The PDK used here is IHP SG13G2 with a modified .lib file: the timing, capacitance and power values were changed, while the .lef, .gds and wire RC files are unchanged. All results below are for the modified .lib, and differ from what the original PDK gives.

File: config.mk
export PLATFORM = ihp-sg13g2
export DESIGN_NAME = alu_md_unit
export DESIGN_NICKNAME = d
export VERILOG_FILES = /design/src/rtl/riscv_pkg.sv /design/src/rtl/alu_md_iter.sv /design/src/rtl/alu_md_unit.sv
export SDC_FILE = /design/constraint.sdc
export NUM_CORES = 1
export LEC_CHECK = 0
export BUFFER_PORTS_ARGS = -buffer_cell sg13g2_buf_2
export CAP_MARGIN = 20
export CORE_MARGIN = 20
export CORE_UTILIZATION = 61
export DETAILED_ROUTE_END_ITERATION = 8
export LIB_FILES = /design/modified/sg13g2_stdcell_typ_1p20V_25C.lib
export PLACE_DENSITY_LB_ADDON = 0.08
export SYNTH_ARGS = -nofsm -noshare
export SYNTH_HDL_FRONTEND = slang
export SYNTH_SLANG_ARGS = --single-unit
export TNS_END_PERCENT = 1
File: constraint.sdc
create_clock -name clk -period 4.2 [get_ports clk]
set_input_delay 0 -clock clk [delete_from_list [all_inputs] [get_ports clk]]
set_output_delay 0 -clock clk [all_outputs]
set_load 0.05 [all_outputs]
File: src/rtl/riscv_pkg.sv
// Shared types for the execute stage: ALU/MD opcodes, MD sequencer states
// and forwarding-select codes.
package riscv_pkg;

    typedef enum logic [3:0] {
        ALU_ADD   = 4'd0,
        ALU_SUB   = 4'd1,
        ALU_AND   = 4'd2,
        ALU_OR    = 4'd3,
        ALU_XOR   = 4'd4,
        ALU_SLT   = 4'd5,
        ALU_SLTU  = 4'd6,
        ALU_SLL   = 4'd7,
        ALU_SRL   = 4'd8,
        ALU_SRA   = 4'd9,
        ALU_MUL   = 4'd10,
        ALU_MULHU = 4'd11,
        ALU_DIVU  = 4'd12,
        ALU_REMU  = 4'd13
    } alu_op_t;

    typedef enum logic [1:0] {
        MD_IDLE = 2'd0,
        MD_ITER = 2'd1,
        MD_FIN  = 2'd2
    } md_state_t;

    localparam logic [1:0] FWD_RD  = 2'b00;
    localparam logic [1:0] FWD_MEM = 2'b01;
    localparam logic [1:0] FWD_WB  = 2'b10;
    localparam logic [1:0] FWD_ALT = 2'b11;

    function automatic logic is_md_op(input alu_op_t op);
        return (op == ALU_MUL) || (op == ALU_MULHU) || (op == ALU_DIVU) || (op == ALU_REMU);
    endfunction

    function automatic logic is_div_op(input alu_op_t op);
        return (op == ALU_DIVU) || (op == ALU_REMU);
    endfunction

endpackage

File: src/rtl/alu_md_iter.sv
// Iterative unsigned shift-add multiplier / restoring divider, one bit per cycle.
// Multiply leaves {hi,lo} = a*b; divide leaves lo = quotient, hi = remainder.
module alu_md_iter #(
    parameter int XLEN  = 32,
    parameter int CNT_W = $clog2(XLEN) + 1
) (
    input  logic            clk,
    input  logic            reset,
    input  logic            flush,
    input  logic            start,
    input  logic            div_mode,
    input  logic [XLEN-1:0] a,
    input  logic [XLEN-1:0] b,
    output logic            done,
    output logic [XLEN-1:0] hi,
    output logic [XLEN-1:0] lo
);

    logic [XLEN-1:0]  hi_reg, lo_reg, b_reg;
    logic [XLEN-1:0]  hi_next, lo_next;
    logic             div_reg;
    logic [CNT_W-1:0] cnt_reg;
    logic [XLEN:0]    mul_sum, shifted, diff;

    always_comb begin
        mul_sum = {1'b0, hi_reg} + (lo_reg[0] ? {1'b0, b_reg} : {(XLEN+1){1'b0}});
        shifted = {hi_reg, lo_reg[XLEN-1]};
        diff    = shifted - {1'b0, b_reg};
        hi_next = mul_sum[XLEN:1];
        lo_next = {mul_sum[0], lo_reg[XLEN-1:1]};
        if (div_reg) begin
            // Borrow out of the trial subtraction means restore (quotient bit 0).
            if (!diff[XLEN]) begin
                hi_next = diff[XLEN-1:0];
                lo_next = {lo_reg[XLEN-2:0], 1'b1};
            end else begin
                hi_next = shifted[XLEN-1:0];
                lo_next = {lo_reg[XLEN-2:0], 1'b0};
            end
        end
    end

    always_ff @(posedge clk) begin
        if (reset) begin
            hi_reg  <= '0;
            lo_reg  <= '0;
            b_reg   <= '0;
            div_reg <= 1'b0;
            cnt_reg <= '0;
        end else if (flush) begin
            cnt_reg <= '0;
        end else if (start) begin
            hi_reg  <= '0;
            lo_reg  <= a;
            b_reg   <= b;
            div_reg <= div_mode;
            cnt_reg <= CNT_W'(XLEN);
        end else if (cnt_reg != '0) begin
            hi_reg  <= hi_next;
            lo_reg  <= lo_next;
            cnt_reg <= cnt_reg - 1'b1;
        end
    end

    assign done = (cnt_reg == CNT_W'(1));
    assign hi   = hi_reg;
    assign lo   = lo_reg;

endmodule

File: src/rtl/alu_md_unit.sv
// Execute-stage unit: forwarding muxes, single-cycle ALU with SUB/zero compare,
// and a sequencer around the iterative multiply/divide datapath.
module alu_md_unit
    import riscv_pkg::*;
#(
    parameter int XLEN  = 32,
    parameter int CNT_W = $clog2(XLEN) + 1
) (
    input  logic            clk,
    input  logic            reset,
    input  logic            flush,
    input  logic            in_valid,
    output logic            in_ready,
    input  alu_op_t         op,
    input  logic [XLEN-1:0] rd1,
    input  logic [XLEN-1:0] rd2,
    input  logic [XLEN-1:0] imm,
    input  logic [XLEN-1:0] fwd_mem,
    input  logic [XLEN-1:0] fwd_wb,
    input  logic [1:0]      sel_a,
    input  logic [1:0]      sel_b,
    output logic            out_valid,
    output logic [XLEN-1:0] result,
    output logic            zero,
    output logic            busy
);

    localparam int SHW = $clog2(XLEN);

    md_state_t       state_reg, state_next;
    alu_op_t         op_reg;
    logic [XLEN-1:0] result_reg, result_next, single_result;
    logic [XLEN-1:0] a, b, iter_hi, iter_lo;
    logic            zero_reg, zero_next, out_valid_reg, out_valid_next;
    logic            load_result, iter_start, iter_done, accept;
    logic [SHW-1:0]  shamt;

    always_comb begin
        case (sel_a)
            FWD_MEM: a = fwd_mem;
            FWD_WB:  a = fwd_wb;
            default: a = rd1;
        endcase
        case (sel_b)
            FWD_MEM: b = fwd_mem;
            FWD_WB:  b = fwd_wb;
            FWD_ALT: b = imm;
            default: b = rd2;
        endcase
    end

    assign shamt = b[SHW-1:0];

    // Divide-by-zero results are produced here so they share the 1-cycle path.
    always_comb begin
        case (op)
            ALU_ADD:  single_result = a + b;
            ALU_SUB:  single_result = a - b;
            ALU_AND:  single_result = a & b;
            ALU_OR:   single_result = a | b;
            ALU_XOR:  single_result = a ^ b;
            ALU_SLT:  single_result = {{(XLEN-1){1'b0}}, $signed(a) < $signed(b)};
            ALU_SLTU: single_result = {{(XLEN-1){1'b0}}, a < b};
            ALU_SLL:  single_result = a << shamt;
            ALU_SRL:  single_result = a >> shamt;
            ALU_SRA:  single_result = $unsigned($signed(a) >>> shamt);
            ALU_DIVU: single_result = '1;
            ALU_REMU: single_result = a;
            default:  single_result = '0;
        endcase
    end

    assign busy     = (state_reg != MD_IDLE);
    assign in_ready = !busy;
    assign accept   = in_valid && in_ready;

    always_comb begin
        state_next     = state_reg;
        out_valid_next = 1'b0;
        load_result    = 1'b0;
        result_next    = result_reg;
        zero_next      = 1'b0;
        iter_start     = 1'b0;
        case (state_reg)
            MD_IDLE: begin
                if (accept && !flush) begin
                    if (is_md_op(op) && !(is_div_op(op) && (b == '0))) begin
                        iter_start = 1'b1;
                        state_next = MD_ITER;
                    end else begin
                        load_result    = 1'b1;
                        out_valid_next = 1'b1;
                        result_next    = single_result;
                        zero_next      = (op == ALU_SUB) && (a == b);
                    end
                end
            end
            MD_ITER: begin
                if (flush)          state_next = MD_IDLE;
                else if (iter_done) state_next = MD_FIN;
            end
            MD_FIN: begin
                state_next = MD_IDLE;
                if (!flush) begin
                    load_result    = 1'b1;
                    out_valid_next = 1'b1;
                    result_next    = (op_reg == ALU_MUL || op_reg == ALU_DIVU) ? iter_lo : iter_hi;
                end
            end
            default: state_next = MD_IDLE;
        endcase
    end

    always_ff @(posedge clk) begin
        if (reset) begin
            state_reg     <= MD_IDLE;
            op_reg        <= ALU_ADD;
            result_reg    <= '0;
            zero_reg      <= 1'b0;
            out_valid_reg <= 1'b0;
        end else begin
            state_reg     <= state_next;
            out_valid_reg <= out_valid_next;
            if (iter_start) op_reg <= op;
            if (load_result) begin
                result_reg <= result_next;
                zero_reg   <= zero_next;
            end
        end
    end

    alu_md_iter #(.XLEN(XLEN), .CNT_W(CNT_W)) u_iter (
        .clk      (clk),
        .reset    (reset),
        .flush    (flush),
        .start    (iter_start),
        .div_mode (is_div_op(op)),
        .a        (a),
        .b        (b),
        .done     (iter_done),
        .hi       (iter_hi),
        .lo       (iter_lo)
    );

    assign out_valid = out_valid_reg;
    assign result    = result_reg;
    assign zero      = zero_reg;

endmodule

File: ihp-sg13g2_excerpts/config.mk
# Excerpt of ihp-sg13g2/config.mk
# The design's config.mk overrides what is set with ?=.
export DONT_USE_CELLS += \
sg13g2_lgcp_1 \
sg13g2_sighold \
sg13g2_slgcp_1 \
sg13g2_dfrbp_2
export IO_PLACER_V ?= Metal2
export IO_PLACER_H ?= Metal3
export CORE_MARGIN ?= 17.5
export PLACE_DENSITY ?= 0.65
export MIN_ROUTING_LAYER    ?= Metal2
export MAX_ROUTING_LAYER    ?= Metal5
File: ihp-sg13g2_excerpts/tech.lef
# Excerpt of ihp-sg13g2/lef/sg13g2_tech.lef
LAYER Metal1
  TYPE ROUTING ;
  DIRECTION HORIZONTAL ;
  PITCH 0.42 ;
  WIDTH 0.16 ;
END Metal1
LAYER Metal2
  TYPE ROUTING ;
  DIRECTION VERTICAL ;
  PITCH 0.48 ;
  WIDTH 0.20 ;
END Metal2
LAYER Metal3
  TYPE ROUTING ;
  DIRECTION HORIZONTAL ;
  PITCH 0.42 ;
  WIDTH 0.20 ;
END Metal3
LAYER Metal4
  TYPE ROUTING ;
  DIRECTION VERTICAL ;
  PITCH 0.48 ;
  WIDTH 0.20 ;
END Metal4
LAYER Metal5
  TYPE ROUTING ;
  DIRECTION HORIZONTAL ;
  PITCH 0.42 ;
  WIDTH 0.20 ;
END Metal5
# Excerpt of ihp-sg13g2/lef/sg13g2_stdcell.lef
SITE CoreSite
  CLASS CORE ;
  SIZE 0.48 BY 3.78 ;
END CoreSite
File: ihp-sg13g2_excerpts/setRC.tcl
# Excerpt of ihp-sg13g2/setRC.tcl
# Resistance in kohm and capacitance in pF, per um of wire. Final timing uses extracted values instead.
set_layer_rc -layer Metal2 -resistance 2.53519E-03 -capacitance 1.69121E-04
set_layer_rc -layer Metal3 -resistance 1.54329E-03 -capacitance 1.82832E-04
set_layer_rc -layer Metal4 -resistance 6.31424E-04 -capacitance 1.66454E-04
set_layer_rc -layer Metal5 -resistance 6.84051E-04 -capacitance 8.57431E-05
set_wire_rc -signal -resistance 2.07259E-03 -capacitance 1.73072E-04
set_wire_rc -clock -resistance 2.48603E-03 -capacitance 1.44812E-04
File: ihp-sg13g2_excerpts/modified/cells.lib
/* Modified .lib (not the original IHP SG13G2 values) */
/* An excerpt, not the whole library; the values are the modified ones that the flow read. Cells:
   for some kinds of gate, the type with the most total area after synthesis (run 1). It also covers
   part of the worst setup path after synthesis (run 1). Some of that path's arcs have their delay
   table, with only the index points near the path's slews and loads. Of an arc's conditions, only
   those that set its delay on the path are kept. The other tables are samples, cut to their first
   index points. Other cells, attributes and tables are omitted. */
/* /design/modified/sg13g2_stdcell_typ_1p20V_25C.lib (modified) */
library (sg13g2_stdcell_typ_1p20V_25C) {
  delay_model : table_lookup;
  capacitive_load_unit (1,pf);
  leakage_power_unit : "1pW";
  time_unit : "1ns";
  voltage_unit : "1V";
  nom_voltage : 1.2;
  power_lut_template (POWER_7x7ds1) {
    variable_1 : input_transition_time;
    variable_2 : total_output_net_capacitance;
  }
  lu_table_template (TIMING_DELAY_7x7ds1) {
    variable_1 : input_net_transition;
    variable_2 : total_output_net_capacitance;
  }
  power_lut_template (passive_POWER_7x1ds1) {
    variable_1 : input_transition_time;
  }
  cell (sg13g2_a21oi_1) {
    area : 9.072;
    cell_leakage_power : 62.9624;
    pin (Y) {
      direction : "output";
      function : "!((A1*A2)+B1)";
      max_capacitance : 0.3;
    }
    pin (A1) {
      direction : "input";
      capacitance : 0.00265225;
    }
    pin (A2) {
      direction : "input";
      capacitance : 0.00268355;
    }
    pin (B1) {
      direction : "input";
      capacitance : 0.0025329;
    }
  }
  cell (sg13g2_a221oi_1) {
    area : 14.5152;
    pin (Y) {
      direction : "output";
      function : "!((A1*A2)+(B1*B2)+C1)";
      max_capacitance : 0.3;
      timing () {
        related_pin : "A1";
        timing_sense : negative_unate;
        timing_type : combinational;
        when : "(A2 * B1 * !B2 * !C1)";
        cell_rise (TIMING_DELAY_7x7ds1) {
          index_1 ("0.0966, 0.174, 0.3294");
          index_2 ("0.001, 0.0234, 0.039");
          values ( \
            "0.118921, 0.297264, 0.418627", \
            "0.136234, 0.317463, 0.439084", \
            "0.161092, 0.353718, 0.476948" \
          );
        }
      }
    }
    pin (A1) {
      direction : "input";
      capacitance : 0.00261056;
    }
    pin (A2) {
      direction : "input";
      capacitance : 0.00264217;
    }
    pin (B1) {
      direction : "input";
      capacitance : 0.00257359;
    }
    pin (B2) {
      direction : "input";
      capacitance : 0.00265812;
    }
    pin (C1) {
      direction : "input";
      capacitance : 0.00251319;
    }
  }
  cell (sg13g2_and2_1) {
    area : 9.072;
    cell_leakage_power : 57.7962;
    pin (X) {
      direction : "output";
      function : "(A*B)";
      max_capacitance : 0.3;
      timing () {
        related_pin : "A";
        timing_sense : positive_unate;
        timing_type : combinational;
        cell_rise (TIMING_DELAY_7x7ds1) {
          index_1 ("0.0186, 0.0966, 0.174");
          index_2 ("0.001, 0.0234");
          values ( \
            "0.0570158, 0.116171", \
            "0.084699, 0.144691", \
            "0.102865, 0.163568" \
          );
        }
      }
    }
    pin (A) {
      direction : "input";
      capacitance : 0.00312735;
    }
    pin (B) {
      direction : "input";
      capacitance : 0.00311943;
    }
  }
  cell (sg13g2_buf_1) {
    area : 7.2576;
    cell_leakage_power : 62.8807;
    pin (X) {
      direction : "output";
      function : "A";
      max_capacitance : 0.3;
    }
    pin (A) {
      direction : "input";
      capacitance : 0.00242183;
    }
  }
  cell (sg13g2_buf_2) {
    area : 9.072;
    pin (X) {
      direction : "output";
      function : "A";
      max_capacitance : 0.6;
      timing () {
        related_pin : "A";
        timing_sense : positive_unate;
        timing_type : combinational;
        cell_rise (TIMING_DELAY_7x7ds1) {
          index_1 ("0.0186, 0.0966");
          index_2 ("0.001, 0.0468");
          values ( \
            "0.0678426, 0.152704", \
            "0.113145, 0.199315" \
          );
        }
      }
    }
    pin (A) {
      direction : "input";
      capacitance : 0.00280261;
    }
  }
  cell (sg13g2_dfrbpq_1) {
    area : 48.9888;
    cell_leakage_power : 219.522;
    pin (Q) {
      direction : "output";
      function : "IQ";
      max_capacitance : 0.3;
      timing () {
        related_pin : "CLK";
        timing_sense : non_unate;
        timing_type : rising_edge;
        cell_fall (TIMING_DELAY_7x7ds1) {
          index_1 ("0.0186, 0.0966");
          index_2 ("0.001, 0.0234, 0.039");
          values ( \
            "0.111085, 0.150565, 0.175486", \
            "0.138164, 0.177734, 0.202754" \
          );
        }
      }
    }
    pin (CLK) {
      direction : "input";
      capacitance : 0.00282507;
      internal_power () {
        rise_power (passive_POWER_7x1ds1) {
          index_1 ("0.0186, 0.0966");
          values ( \
            "0.0174539, 0.0168436" \
          );
        }
      }
    }
    pin (D) {
      direction : "input";
      capacitance : 0.00144801;
    }
    pin (RESET_B) {
      direction : "input";
      capacitance : 0.00518839;
    }
    ff (IQ,IQN) {
      clear : "RESET_B'";
      clocked_on : "CLK";
      next_state : "D";
    }
  }
  cell (sg13g2_inv_1) {
    area : 5.4432;
    cell_leakage_power : 26.4613;
    pin (Y) {
      direction : "output";
      function : "!(A)";
      max_capacitance : 0.3;
      timing () {
        related_pin : "A";
        timing_sense : negative_unate;
        timing_type : combinational;
        cell_rise (TIMING_DELAY_7x7ds1) {
          index_1 ("0.0186, 0.0966, 0.174");
          index_2 ("0.001, 0.0234");
          values ( \
            "0.01748, 0.0721624", \
            "0.0338584, 0.108272", \
            "0.0420404, 0.136876" \
          );
        }
      }
    }
    pin (A) {
      direction : "input";
      capacitance : 0.00266673;
    }
  }
  cell (sg13g2_mux2_1) {
    area : 18.144;
    cell_leakage_power : 169.974;
    pin (X) {
      direction : "output";
      function : "(!S*A0)+(S*A1)";
      max_capacitance : 0.3;
      timing () {
        related_pin : "A0";
        timing_sense : positive_unate;
        timing_type : combinational;
        cell_rise (TIMING_DELAY_7x7ds1) {
          index_1 ("0.0186, 0.0966, 0.174");
          index_2 ("0.001, 0.0234");
          values ( \
            "0.0816506, 0.154637", \
            "0.118354, 0.191684", \
            "0.14333, 0.217583" \
          );
        }
      }
      internal_power () {
        related_pin : "S";
        rise_power (POWER_7x7ds1) {
          index_1 ("0.0186, 0.0966, 0.174");
          index_2 ("0.001, 0.0234");
          values ( \
            "0.0126167, 0.0131457", \
            "0.0124897, 0.012992", \
            "0.0124464, 0.0128502" \
          );
        }
      }
    }
    pin (A0) {
      direction : "input";
      capacitance : 0.00258591;
    }
    pin (A1) {
      direction : "input";
      capacitance : 0.00268269;
    }
    pin (S) {
      direction : "input";
      capacitance : 0.00469679;
    }
  }
  cell (sg13g2_nand2_1) {
    area : 7.2576;
    cell_leakage_power : 56.8719;
    pin (Y) {
      direction : "output";
      function : "!(A*B)";
      max_capacitance : 0.3;
    }
    pin (A) {
      direction : "input";
      capacitance : 0.00256848;
    }
    pin (B) {
      direction : "input";
      capacitance : 0.00265053;
    }
  }
  cell (sg13g2_nand4_1) {
    area : 10.8864;
    pin (Y) {
      direction : "output";
      function : "!(A*B*C*D)";
      max_capacitance : 0.3;
      timing () {
        related_pin : "A";
        timing_sense : negative_unate;
        timing_type : combinational;
        cell_fall (TIMING_DELAY_7x7ds1) {
          index_1 ("0.0186, 0.0966");
          index_2 ("0.001, 0.0234");
          values ( \
            "0.0388567, 0.160623", \
            "0.056633, 0.183261" \
          );
        }
      }
    }
    pin (A) {
      direction : "input";
      capacitance : 0.00255522;
    }
    pin (B) {
      direction : "input";
      capacitance : 0.0026792;
    }
    pin (C) {
      direction : "input";
      capacitance : 0.00269587;
    }
    pin (D) {
      direction : "input";
      capacitance : 0.00266941;
    }
  }
  cell (sg13g2_nor2_1) {
    area : 7.2576;
    cell_leakage_power : 38.974;
    pin (Y) {
      direction : "output";
      function : "!(A+B)";
      max_capacitance : 0.3;
    }
    pin (A) {
      direction : "input";
      capacitance : 0.00389207;
    }
    pin (B) {
      direction : "input";
      capacitance : 0.0037364;
    }
  }
  cell (sg13g2_nor4_1) {
    area : 10.8864;
    pin (Y) {
      direction : "output";
      function : "!(A+B+C+D)";
      max_capacitance : 0.3;
      timing () {
        related_pin : "A";
        timing_sense : negative_unate;
        timing_type : combinational;
        cell_fall (TIMING_DELAY_7x7ds1) {
          index_1 ("0.0186, 0.0966, 0.174");
          index_2 ("0.001, 0.0234");
          values ( \
            "0.0191577, 0.0547246", \
            "0.0415791, 0.0858397", \
            "0.0554705, 0.110293" \
          );
        }
      }
    }
    pin (A) {
      direction : "input";
      capacitance : 0.00382304;
    }
    pin (B) {
      direction : "input";
      capacitance : 0.00384384;
    }
    pin (C) {
      direction : "input";
      capacitance : 0.00380458;
    }
    pin (D) {
      direction : "input";
      capacitance : 0.00362572;
    }
  }
  cell (sg13g2_o21ai_1) {
    area : 9.072;
    cell_leakage_power : 56.988;
    pin (Y) {
      direction : "output";
      function : "!((A1+A2)*B1)";
      max_capacitance : 0.3;
      timing () {
        related_pin : "A1";
        timing_sense : negative_unate;
        timing_type : combinational;
        cell_fall (TIMING_DELAY_7x7ds1) {
          index_1 ("0.0186, 0.0966");
          index_2 ("0.001, 0.0234");
          values ( \
            "0.0560747, 0.171075", \
            "0.0885868, 0.213632" \
          );
        }
      }
      internal_power () {
        related_pin : "B1";
        rise_power (POWER_7x7ds1) {
          index_1 ("0.0186, 0.0966, 0.174");
          index_2 ("0.001, 0.0234");
          values ( \
            "0.00229577, 0.00299195", \
            "0.00208786, 0.002672", \
            "0.00228886, 0.0024759" \
          );
        }
      }
    }
    pin (A1) {
      direction : "input";
      capacitance : 0.00380985;
    }
    pin (A2) {
      direction : "input";
      capacitance : 0.00377488;
    }
    pin (B1) {
      direction : "input";
      capacitance : 0.00362688;
    }
  }
  cell (sg13g2_or2_1) {
    area : 9.072;
    cell_leakage_power : 105.703;
    pin (X) {
      direction : "output";
      function : "(A+B)";
      max_capacitance : 0.3;
    }
    pin (A) {
      direction : "input";
      capacitance : 0.00251812;
    }
    pin (B) {
      direction : "input";
      capacitance : 0.00234306;
    }
  }
  cell (sg13g2_or3_2) {
    area : 14.5152;
    pin (X) {
      direction : "output";
      function : "(A+B+C)";
      max_capacitance : 0.6;
      timing () {
        related_pin : "A";
        timing_sense : positive_unate;
        timing_type : combinational;
        cell_fall (TIMING_DELAY_7x7ds1) {
          index_1 ("0.0186, 0.0966");
          index_2 ("0.001, 0.0468");
          values ( \
            "0.113633, 0.175321", \
            "0.13218, 0.19427" \
          );
        }
      }
    }
    pin (A) {
      direction : "input";
      capacitance : 0.0026374;
    }
    pin (B) {
      direction : "input";
      capacitance : 0.00257197;
    }
    pin (C) {
      direction : "input";
      capacitance : 0.00244464;
    }
  }
  cell (sg13g2_tiehi) {
    area : 7.2576;
    cell_leakage_power : 35.4203;
    pin (L_HI) {
      direction : "output";
      function : "1";
    }
  }
  cell (sg13g2_xnor2_1) {
    area : 14.5152;
    cell_leakage_power : 97.3835;
    pin (Y) {
      direction : "output";
      function : "!(A^B)";
      max_capacitance : 0.3;
      timing () {
        related_pin : "A";
        timing_sense : positive_unate;
        timing_type : combinational;
        when : "B";
        cell_fall (TIMING_DELAY_7x7ds1) {
          index_1 ("0.0186, 0.0966, 0.174");
          index_2 ("0.001, 0.0234");
          values ( \
            "0.0590902, 0.139398", \
            "0.0885892, 0.169066", \
            "0.108044, 0.188918" \
          );
        }
      }
    }
    pin (A) {
      direction : "input";
      capacitance : 0.0069148;
    }
    pin (B) {
      direction : "input";
      capacitance : 0.00625862;
    }
  }
}
(results with the modified .lib)
**Cells and area after synthesis (run 1), for the excerpt's cell types**

Cells by type:

| cell | number | total area (µm²) |
|---|---|---|
| dfrbpq_1 | 143 | 7,005.4 |
| mux2_1 | 193 | 3,501.8 |
| o21ai_1 | 370 | 3,356.6 |
| nor2_1 | 426 | 3,091.7 |
| a21oi_1 | 339 | 3,075.4 |
| nand2_1 | 326 | 2,366.0 |
| buf_1 | 324 | 2,351.5 |
| xnor2_1 | 154 | 2,235.3 |
| a221oi_1 | 130 | 1,887.0 |
| and2_1 | 91 | 825.6 |
| buf_2 | 82 | 743.9 |
| inv_1 | 96 | 522.5 |
| nand4_1 | 39 | 424.6 |
| nor4_1 | 31 | 337.5 |
| or2_1 | 34 | 308.4 |
| or3_2 | 1 | 14.5 |
| tiehi | 1 | 7.3 |
| types not in the excerpt (22) | 657 | 8,459.1 |
| all cells | 3,437 | 40,514.2 |

**Cell delays on the worst setup path before layout (run 1)**

No wires, ideal clock.

- Path type: reg2reg
- Launch clock arrival: 0.0000 ns

Arc by arc:

| cell | arc | transitions | slew at the input (ns) | fanout | output load (pF) | cell delay (ns) |
|---|---|---|---|---|---|---|
| dfrbpq_1 | CLK->Q | rise->fall | 0.0000 | 1 | 0.0090 | 0.1187 |
| buf_8 | A->X | fall->fall | 0.0270 | 7 | 0.0325 | 0.0946 |
| nor2_2 | A->Y | fall->rise | 0.0338 | 1 | 0.0039 | 0.0343 |
| o21ai_1 | A1->Y | rise->fall | 0.0245 | 1 | 0.0038 | 0.0730 |
| buf_4 | A->X | fall->fall | 0.0521 | 6 | 0.0200 | 0.1110 |
| a22oi_1 | B2->Y | fall->rise | 0.0378 | 1 | 0.0041 | 0.0656 |
| buf_4 | A->X | rise->rise | 0.0664 | 3 | 0.0115 | 0.1272 |
| o21ai_1 | A1->Y | rise->fall | 0.0376 | 4 | 0.0118 | 0.1206 |
| a221oi_1 | A1->Y | fall->rise | 0.1071 | 1 | 0.0041 | 0.1462 |
| buf_4 | A->X | rise->rise | 0.1074 | 5 | 0.0215 | 0.1619 |
| o21ai_1 | A1->Y | rise->fall | 0.0508 | 1 | 0.0038 | 0.0844 |
| buf_4 | A->X | fall->fall | 0.0552 | 5 | 0.0140 | 0.1077 |
| a221oi_1 | B1->Y | fall->rise | 0.0327 | 3 | 0.0095 | 0.1555 |
| o21ai_1 | A2->Y | rise->fall | 0.1641 | 3 | 0.0083 | 0.1368 |
| a221oi_1 | A2->Y | fall->rise | 0.0908 | 1 | 0.0028 | 0.1436 |
| buf_2 | A->X | rise->rise | 0.0937 | 3 | 0.0113 | 0.1309 |
| nor4_1 | A->Y | rise->fall | 0.0459 | 1 | 0.0026 | 0.0298 |
| or3_2 | A->X | fall->fall | 0.0233 | 1 | 0.0090 | 0.1256 |
| buf_8 | A->X | fall->fall | 0.0343 | 3 | 0.0149 | 0.0913 |
| o21ai_1 | B1->Y | fall->rise | 0.0264 | 1 | 0.0051 | 0.0520 |
| nand2_2 | A->Y | rise->fall | 0.1052 | 3 | 0.0129 | 0.0560 |
| o21ai_1 | B1->Y | fall->rise | 0.0436 | 1 | 0.0026 | 0.0481 |
| nand4_1 | A->Y | rise->fall | 0.0762 | 1 | 0.0069 | 0.0849 |
| xnor2_1 | A->Y | fall->fall | 0.0806 | 1 | 0.0024 | 0.0876 |
| a21o_1 | A1->X | fall->fall | 0.0336 | 1 | 0.0015 | 0.0872 |

- Arrival time: 2.4743 ns
- Required time: 4.1151 ns
- Slack: 1.6408 ns

(results with the modified .lib)
==> results of run 1 <==
==> power breakdown <==
| group | switching, W | total [W] | internal [W] |
|---|---|---|---|
| clock network | 0.000545 | 0.00178 | 0.00124 |
| logic | 0.00156 | 0.00285 | 0.00128 |
| registers | 0.0000752 | 0.00321 | 0.00314 |
| total | 0.00218 | 0.00784 | 0.00566 |
==> worst max path at each step <==
stage	slack, ns	depth (start not counted)	end
finish	0.75	17	u_iter.hi[28]$_SDFFE_PP0P_
global route	0.39	17	u_iter.hi[28]$_SDFFE_PP0P_
CTS	0.78	17	u_iter.hi[28]$_SDFFE_PP0P_
global placement	0.74	22	result[11]$_SDFFE_PP0P_
floorplan	1.64	24	u_iter.hi[30]$_SDFFE_PP0P_
detailed placement	0.65	20	result[31]$_SDFFE_PP0P_
==> metrics by stage <==
stage | worst slack [ns] | total power, W | hold slack [ns]
final | 0.753 | 0.00784 | 0.0616
after CTS | 0.785 | 0.00776 | 0.0164
after detailed placement | 0.647 | 0.00598 | 0.197
after global routing | 0.393 | 0.00809 | 0.0277
after floorplan | 1.64 | 0.00540 | 0.187
after global placement | 0.737 | 0.00592 | 0.193
==> cell usage after synthesis <==
cell | number | area share
dfrbpq_1 | 143 | 0.17
o21ai_1 | 370 | 0.083
a21oi_2 | 2 | 0.00072
nor4_1 | 31 | 0.0083
buf_8 | 17 | 0.0099
nand2_2 | 2 | 0.00054
nand4_1 | 39 | 0.010
a22oi_1 | 85 | 0.023
or2_1 | 34 | 0.0076
nor2b_2 | 1 | 0.00031
xor2_1 | 37 | 0.013
buf_2 | 82 | 0.018
a21o_1 | 57 | 0.018
nor2_1 | 426 | 0.076
nor3_2 | 1 | 0.00040
nor4_2 | 3 | 0.0016
a221oi_1 | 130 | 0.047
and2_1 | 91 | 0.020
nor3_1 | 77 | 0.017
nor2_2 | 2 | 0.00054
mux4_1 | 42 | 0.039
or4_1 | 7 | 0.0025
mux2_1 | 193 | 0.086
nand3_1 | 64 | 0.014
buf_4 | 28 | 0.010
nand2_1 | 326 | 0.058
nand2b_1 | 112 | 0.025
buf_1 | 324 | 0.058
and4_1 | 7 | 0.0025
buf_16 | 1 | 0.0011
xnor2_1 | 154 | 0.055
and3_1 | 17 | 0.0053
or3_2 | 1 | 0.00036
nor2b_1 | 73 | 0.016
nand3b_1 | 10 | 0.0031
a21oi_1 | 339 | 0.076
tiehi | 1 | 0.00018
inv_1 | 96 | 0.013
or3_1 | 12 | 0.0038
==> final cells by class <==
cell class	instances	share of cell area
multi-input combinational	2745	0.659
clock buffer	64	0.0372
inverter	96	0.0119
tie	143	0.0236
sequential	143	0.159
timing repair buffer	585	0.109
==> layer usage <==
layer / wire, um / up-vias / track usage
Metal1: - / 12600 / -
Metal2: 53700 / 12400 / 0.417
Metal3: 49900 / 2059 / 0.254
Metal4: 14800 / 155 / 0.0247
Metal5: 1220 / - / 0.00131
==> timing repair <==
action,CTS,global route
hold buffers,15,0
resized for setup,0,0
endpoints found under the hold margin,43,0
==> cell families after synthesis <==
family,synth area share
and+or+nand+nor,0.276
DFF,0.173
buffers and inverters,0.110
xor gates and xnor gates,0.0684
AOI/OAI and AO/OA,0.247
muxes,0.126
other,0.000179
==> tightest hold or removal path, delay by kind of cell <==
family | cells | cell delay, ns
multiplexers | 1 | 0.33
buffers and inverters | 1 | 0.07
AND/OR/NAND/NOR | 1 | 0.06
AO/OA/AOI/OAI | 1 | 0.05
==> impl_metrics.yaml, run 1 <==
setup_path:
  crit_start: "u_iter.hi[1]$_SDFFE_PP0P_"
  required_ns: 4.58
  crit_slowest_cell: "o21ai_1"
  cp.arrival_ns: 3.83
  worstSetupPathType: "flip-flop to flip-flop"
  cpMostUsedCell: "o21ai_1"
  crit_path_max_incr_delay_ns: 0.40
  cp_top_family: "compound AO/OA/AOI/OAI gates"
  cp_num_buf_inv: 1
  crit_chain: "buf_1 > nor2_2 > o21ai_1 > a22oi_1 > o21ai_1 > a221oi_1 > o21ai_1 > a221oi_1 > o21ai_1 > a221oi_1 > nor4_1 > or3_2 > o21ai_1 > nand2_2 > xnor2_1 > mux2_1 > o21ai_1"
  start_kind: "flip-flop"
  reg2reg_slack_ns: 0.75
  r2r_start: "u_iter.hi[1]$_SDFFE_PP0P_"
  crit_fanout: 7
  r2r-end: "u_iter.hi[28]$_SDFFE_PP0P_"
  ff2ff_path_depth: 17
  endpoint_kind: "flip-flop"
detailed_routing:
  routed_via_density: 7.20
  num_vias: 27200
  drtIter0Drc: 2860
  wl_um: 120000
  ant_nets: 0
  wl_per_cell_um: 31.6
  first_pass_iters: 5
  drc: 0
finish:
  register_area_um2: 7010
  nFillCells: 3464
  fin_nets: 3935
  drive_above_1_share: 0.0781
  final_common_cell: "nor2_1"
  utilization: 0.676
  area_growth_pct: 8.68
  final_cell_mix: "nor2_1, o21ai_1, buf_1, a21oi_1, nand2_1"
  finalInstanceArea_um2: 44000
  antennaDiodeCount: 0
  fin_cells: 3776
  multi_input_area_um2: 29000
floorplan:
  chipWidth_um: 298
  tap_cells: 0
  die_h_um: 298
  core_area_um2: 65200
  initial_core_util: 0.622
  pin_count: 208
  core.rowCount: 67
  die-area_um2: 88600
global_route:
  grt_max_degree: 17
  grt-ovfl-total: 0
  grt_pass1_vias: 24600
  grt_pass1_wl_um: 177000
  track_usage: 0.170
  antenna_found_initial: 0
logic_synthesis:
  synth_cell_type_count: 39
  ys_seq_area_frac: 0.173
  synth.avg_cell_area_um2: 11.8
  yosys_warnings: 1
  syn_inst: 3437
  netlist_area_um2: 40500
  ys_ff_latch: 143
flow_run:
  drv_cap: 0
sta:
  fanout_violations: 1
  fmax_ghz: 0.290
  rsz0062_at_grt: "false"
  slew_headroom: 0.780
  hold_viol: 0
  final.setup.tns_ns: 0
  setup_viol: 0
  fin_crit_sh: 0.821
  clock_skew_ns: 0.00936
  worstMarginPinSlew_ns: 0.550
  fin_crit_ns: 3.45
  slew_viol_final: 0
worst_hold_path:
  worst_hold_path.endpoint: "u_iter.b_reg[11]$_SDFFE_PP0P_"
  min-delay-start: "rd2[11]"
  whs_path_depth: 4
  min_path_type: "input port to flip-flop"
power:
  p_leak_nw: 900
  p_per_area_nw_per_um2: 178
  ir_worst_vdd_mv: 3.23
clocking:
  clkSinkCount: 143
  post-cts-setup-buffers: 0
  clkLatencyLatePin_ns: 0.49
  cts_tree: "built"
  h-tree-depth: 5
  root_buffer: "buf_8"
  clk_pin_slew_ns: 0.04
  cts_buffers: 49
  clockBufferDepth: 3
outcome:
  violations: "max-fanout violations"
  status: "finished with violations"
placed_design:
  place_inst: 3697
  placed_area_um2: 42100
  portBuffers: 207
  dp_hpwl_um: 99400
  finalWeightedCongestion: 0.671
Power figures use the tool's default switching activity.
==> run 2, diff against run 1 <==
- CORE_UTILIZATION: 61 -> 58
- clock period: 4.2 -> 3.1 ns (I/O delays scaled with it)
(results with the modified .lib)
==> impl_metrics.yaml, run 2 (synthesis results as in run 1) <==
finish:
  final_common_cell: "nor2_1"
  finalInstanceArea_um2: 44600
  fin_cells: 3835
  area_growth_pct: 10.2
  final_cell_mix: "nor2_1, buf_1, o21ai_1, a21oi_1, nand2_1"
  antennaDiodeCount: 0
  fin_nets: 3994
  utilization: 0.648
  drive_above_1_share: 0.0847
  nFillCells: 3812
detailed_routing:
  num_vias: 27200
  ant_nets: 0
  drc: 0
  wl_um: 122000
  routed_via_density: 7.10
  drtIter0Drc: 2779
  wl_per_cell_um: 31.7
  first_pass_iters: 5
power:
  ir_worst_vdd_mv: 21.3
  p_leak_nw: 1010
  finalPower_w: 0.0107
  p_per_area_nw_per_um2: 240
floorplan:
  core.rowCount: 69
  die_h_um: 304
  core_area_um2: 68900
  pin_count: 208
  chipWidth_um: 304
  tap_cells: 0
  initial_core_util: 0.588
  die-area_um2: 92600
outcome:
  violations: "max-fanout violations"
  status: "finished with violations"
clocking:
  cts_tree: "built"
  clk_pin_slew_ns: 0.04
  clockBufferDepth: 3
  clkLatencyLatePin_ns: 0.49
  root_buffer: "buf_8"
  cts_buffers: 49
  h-tree-depth: 5
  clkSinkCount: 143
global_route:
  top_usage_layer: "Metal2"
  globalRoutemetal3Util: 0.249
  antenna_found_initial: 0
  metal2_usage: 0.404
  grt-ovfl-total: 0
  grtUsagemetal4: 0.0272
  grt_pass1_vias: 25300
  track_usage: 0.166
  grt_pass1_wl_um: 181000
  grt_max_degree: 17
sta:
  clock_skew_ns: 0.0136
  hold_viol: 0
  setup_viol: 0
  fmax_ghz: 0.338
  fin_crit_sh: 0.956
  fin_crit_ns: 2.96
  slew_viol_final: 0
  fanout_violations: 1
  slew_headroom: 0.840
  worstMarginPinSlew_ns: 0.402
  final.setup.tns_ns: 0
setup_path:
  cp_top_family: "compound AO/OA/AOI/OAI gates"
  start_kind: "flip-flop"
  endpoint_kind: "flip-flop"
  required_ns: 3.50
  crit_path_max_incr_delay_ns: 0.25
  crit_chain: "inv_1 > a221oi_1 > o21ai_1 > a221oi_1 > and4_1 > nand4_1 > a21o_1 > a22oi_1 > or3_1 > nand4_1 > and3_1 > o21ai_1 > nand3_1 > buf_4 > buf_1 > buf_2 > a21o_1 > xor2_1 > a21o_1 > a21oi_1"
  cp.arrival_ns: 3.36
  crit_fanout: 8
  cp_num_buf_inv: 4
  cpMostUsedCell: "a21o_1"
  worstSetupPathType: "flip-flop to flip-flop"
  crit_slowest_cell: "a221oi_1"
placed_design:
  place_inst: 3756
  placed_area_um2: 42800
  portBuffers: 207
  dp_hpwl_um: 102000
  finalWeightedCongestion: 0.664
flow_run:
  drv_cap: 0
worst_hold_path:
  min_path_type: "input port to flip-flop"
==> run 2: metal layers <==
metal / up-vias / wire length (um)
Metal5: - / 1210
Metal4: 154 / 15800
Metal3: 2027 / 50300
Metal2: 12400 / 54200
Metal1: 12700 / -
==> run 2: worst register-to-register path: stages, from the launching register on <==
cell and delay (ns):
dfrbpq_1 0.19, inv_1 0.09, a221oi_1 0.25, o21ai_1 0.19, a221oi_1 0.14, and4_1 0.19, nand4_1 0.14, a21o_1 0.17
a22oi_1 0.19, or3_1 0.12, nand4_1 0.08, and3_1 0.14, o21ai_1 0.11, nand3_1 0.09, buf_4 0.14, buf_1 0.11
buf_2 0.15, a21o_1 0.12, xor2_1 0.08, a21o_1 0.12, a21oi_1 0.06
==> run 2: worst paths after layout <==
kind / start / end / slack [ns] / depth (start not counted)
setup / recovery: u_iter.b_reg[2]$_SDFFE_PP0P_ / u_iter.hi[25]$_SDFFE_PP0P_ / 0.14 / 20
hold / removal: fwd_wb[15] / u_iter.lo[15]$_SDFFE_PP0P_ / 0.03 / 6
hold reg to reg: op_reg[0]$_SDFFE_PP0P_ / op_reg[0]$_SDFFE_PP0P_ / 0.22 / 2
setup reg to reg: u_iter.b_reg[2]$_SDFFE_PP0P_ / u_iter.hi[25]$_SDFFE_PP0P_ / 0.14 / 20
==> run 2: timing repair <==
item	4_1_cts	5_1_grt
setup endpoints to repair	0	26
hold buffers	8	0
endpoints found under the hold margin	41	0
setup buffers	0	7
resized for setup	0	2
==> run 2: cell type report <==
cell class / instances / area [um^2] / area share
Multi-Input combinational cell: 2745 / 29000 / 0.651
Clock buffer: 64 / 1640 / 0.0367
Inverter: 96 / 523 / 0.0117
Sequential cell: 143 / 7010 / 0.157
Timing Repair Buffer: 644 / 5390 / 0.121
Tie cell: 143 / 1040 / 0.0233
==> run 2: where the power goes <==
group | switching, W | internal [W]
logic | 0.00211 | 0.00179
clock network | 0.000760 | 0.00168
registers | 0.000108 | 0.00425
==> run 2: metrics by stage <==
step | hold WS (ns) | setup slack, ns
2_1_floorplan | 0.187 | 0.541
3_3_place_gp | 0.182 | 0.128
3_5_place_dp | 0.174 | 0.0272
4_1_cts | 0.0241 | 0.0231
5_1_grt | 0.0171 | -0.00978
6_report | 0.0257 | 0.138
==> run 3, diff against run 2 <==
- PLACE_DENSITY: unset -> 0.82
- PLACE_DENSITY_LB_ADDON: 0.08 -> unset
(results with the modified .lib)
==> impl_metrics.yaml, run 3 (synthesis results as in run 1) <==
clocking:
  h-tree-depth: 5
  cts_tree: "built"
  cts_buffers: 49
  root_buffer: "buf_8"
  clkLatencyLatePin_ns: 0.49
  clk_pin_slew_ns: 0.04
  clkSinkCount: 143
  clockBufferDepth: 3
setup_path:
  crit_start: "u_iter.hi[0]$_SDFFE_PP0P_"
  crit_path_max_incr_delay_ns: 0.25
  cpMostUsedCell: "o21ai_1"
  crit_chain: "nand2b_1 > a221oi_1 > o21ai_1 > a221oi_1 > and4_1 > nand4_1 > a21o_1 > a22oi_1 > or3_1 > nand4_1 > and3_1 > o21ai_1 > nand3_1 > buf_4 > buf_1 > nor2_1 > xor2_1 > o21ai_1 > o21ai_1"
  crit_slowest_cell: "a221oi_1"
  cp_top_family: "compound AO/OA/AOI/OAI gates"
  crit_fanout: 8
  cp_num_buf_inv: 2
  endpoint_kind: "flip-flop"
  required_ns: 3.49
  reg2reg_slack_ns: 0.13
  worstSetupPathType: "flip-flop to flip-flop"
  cp.arrival_ns: 3.35
  r2r_start: "u_iter.hi[0]$_SDFFE_PP0P_"
  start_kind: "flip-flop"
power:
  intPower_w: 0.00772
  switching_share: 0.277
  p_switching_w: 0.00296
  p_per_area_nw_per_um2: 239
  power_frac_clock: 0.225
  pwr-share-seq: 0.408
  power_frac_comb: 0.366
  finalPower_w: 0.0107
  p_leak_nw: 1020
  ir_worst_vdd_mv: 8.22
floorplan:
  core_area_um2: 68900
  pin_count: 208
  die_h_um: 304
  tap_cells: 0
  die-area_um2: 92600
  core.rowCount: 69
  chipWidth_um: 304
  initial_core_util: 0.588
sta:
  fanout_violations: 1
  setup_viol: 0
  fin_crit_ns: 2.97
  slew_viol_final: 0
  slew_headroom: 0.827
  fin_hold_ws_ns: 0.0416
  fmax_ghz: 0.337
  rsz0062_at_grt: "true"
  hold_viol: 0
  setup_slack_ns: 0.134
  fin_crit_sh: 0.957
  worstMarginPinSlew_ns: 0.434
  clock_skew_ns: 0.0147
finish:
  antennaDiodeCount: 0
  multi_input_area_um2: 29000
  final_cell_mix: "nor2_1, buf_1, o21ai_1, a21oi_1, nand2_1"
  fin_cells: 3844
  final_common_cell: "nor2_1"
  drive_above_1_share: 0.0856
  register_area_um2: 7010
  nFillCells: 3751
  finalInstanceArea_um2: 44700
  area_growth_pct: 10.3
  fin_nets: 4003
detailed_routing:
  wl_per_cell_um: 30.1
  drtIter0Drc: 2670
  first_pass_iters: 5
  routed_via_density: 6.92
  wl_um: 116000
  num_vias: 26600
  ant_nets: 0
  drc: 0
global_route:
  grt-ovfl-total: 0
  grt_max_degree: 17
  grt_pass1_vias: 24500
  track_usage: 0.157
  antenna_found_initial: 0
  grt_pass1_wl_um: 172000
worst_hold_path:
  min-delay-start: "op[3]"
  min_path_type: "input port to flip-flop"
outcome:
  violations: "max-fanout violations"
  status: "finished with violations"
placed_design:
  place_inst: 3764
  pre_cts_slack_ns: 0.0804
  finalWeightedCongestion: 0.710
  portBuffers: 207
  dp_hpwl_um: 95700
  placed_area_um2: 42800
flow_run:
  drv_cap: 0
[run 3: cell count changes in the layout (fill, tap and decap cells not counted), sizes merged]
cell / change
buf: +5
dlygate4sd3: +4
[run 3: power groups by stage]
stage | clock [W] | combinational (W) | sequential (W)
floorplan | 0 | 0.00294 | 0.00437
global placement | 0 | 0.00367 | 0.00440
detailed placement | 0 | 0.00372 | 0.00440
CTS | 0.00240 | 0.00376 | 0.00436
global route | 0.00250 | 0.00413 | 0.00437
finish | 0.00241 | 0.00391 | 0.00436
[run 3: what timing repair did]
item | in CTS | in global routing
setup buffers | 0 | 4
setup endpoints to repair | 0 | 24
gates resized for setup | 0 | 1
hold buffers | 12 | 0
endpoints found under the hold margin | 49 | 0
[run 3: layout make-up]
class | instances | area share
inverters | 96 | 0.0117
multi-input cells | 2745 | 0.650
clock buffers | 64 | 0.0367
flip-flops and latches | 143 | 0.157
tie cells | 143 | 0.0232
repair buffers | 653 | 0.122
[run 3: through the flow]
| stage | TNS, ns | util |
|---|---|---|
| floorplan | 0 | - |
| global placement | 0 | 0.622 |
| detailed placement | 0 | 0.622 |
| CTS | 0 | 0.649 |
| global route | -0.0240 | 0.649 |
| finish | 0 | 0.649 |
[run 3: final timing paths]
kind | cells after the start | to
max | 19 | u_iter.hi[11]$_SDFFE_PP0P_
min | 7 | result[29]$_SDFFE_PP0P_
min reg2reg | 2 | result[17]$_SDFFE_PP0P_
max reg2reg | 19 | u_iter.hi[11]$_SDFFE_PP0P_
[run 3: tightest hold or removal path, cell delays in order]
cell	delay [ns]
buf_2	0.14
nor2_1	0.08
a221oi_1	0.04
nand4_1	0.04
nor3_1	0.02
a221oi_1	0.09
a21o_1	0.06
[run 3: routing by layer]
layer	up-vias	GRT usage	wire length, um
Metal5	-	0.00220	1200
Metal1	12700	-	-
Metal2	11900	0.372	50800
Metal4	130	0.0282	15000
Metal3	1886	0.242	48700
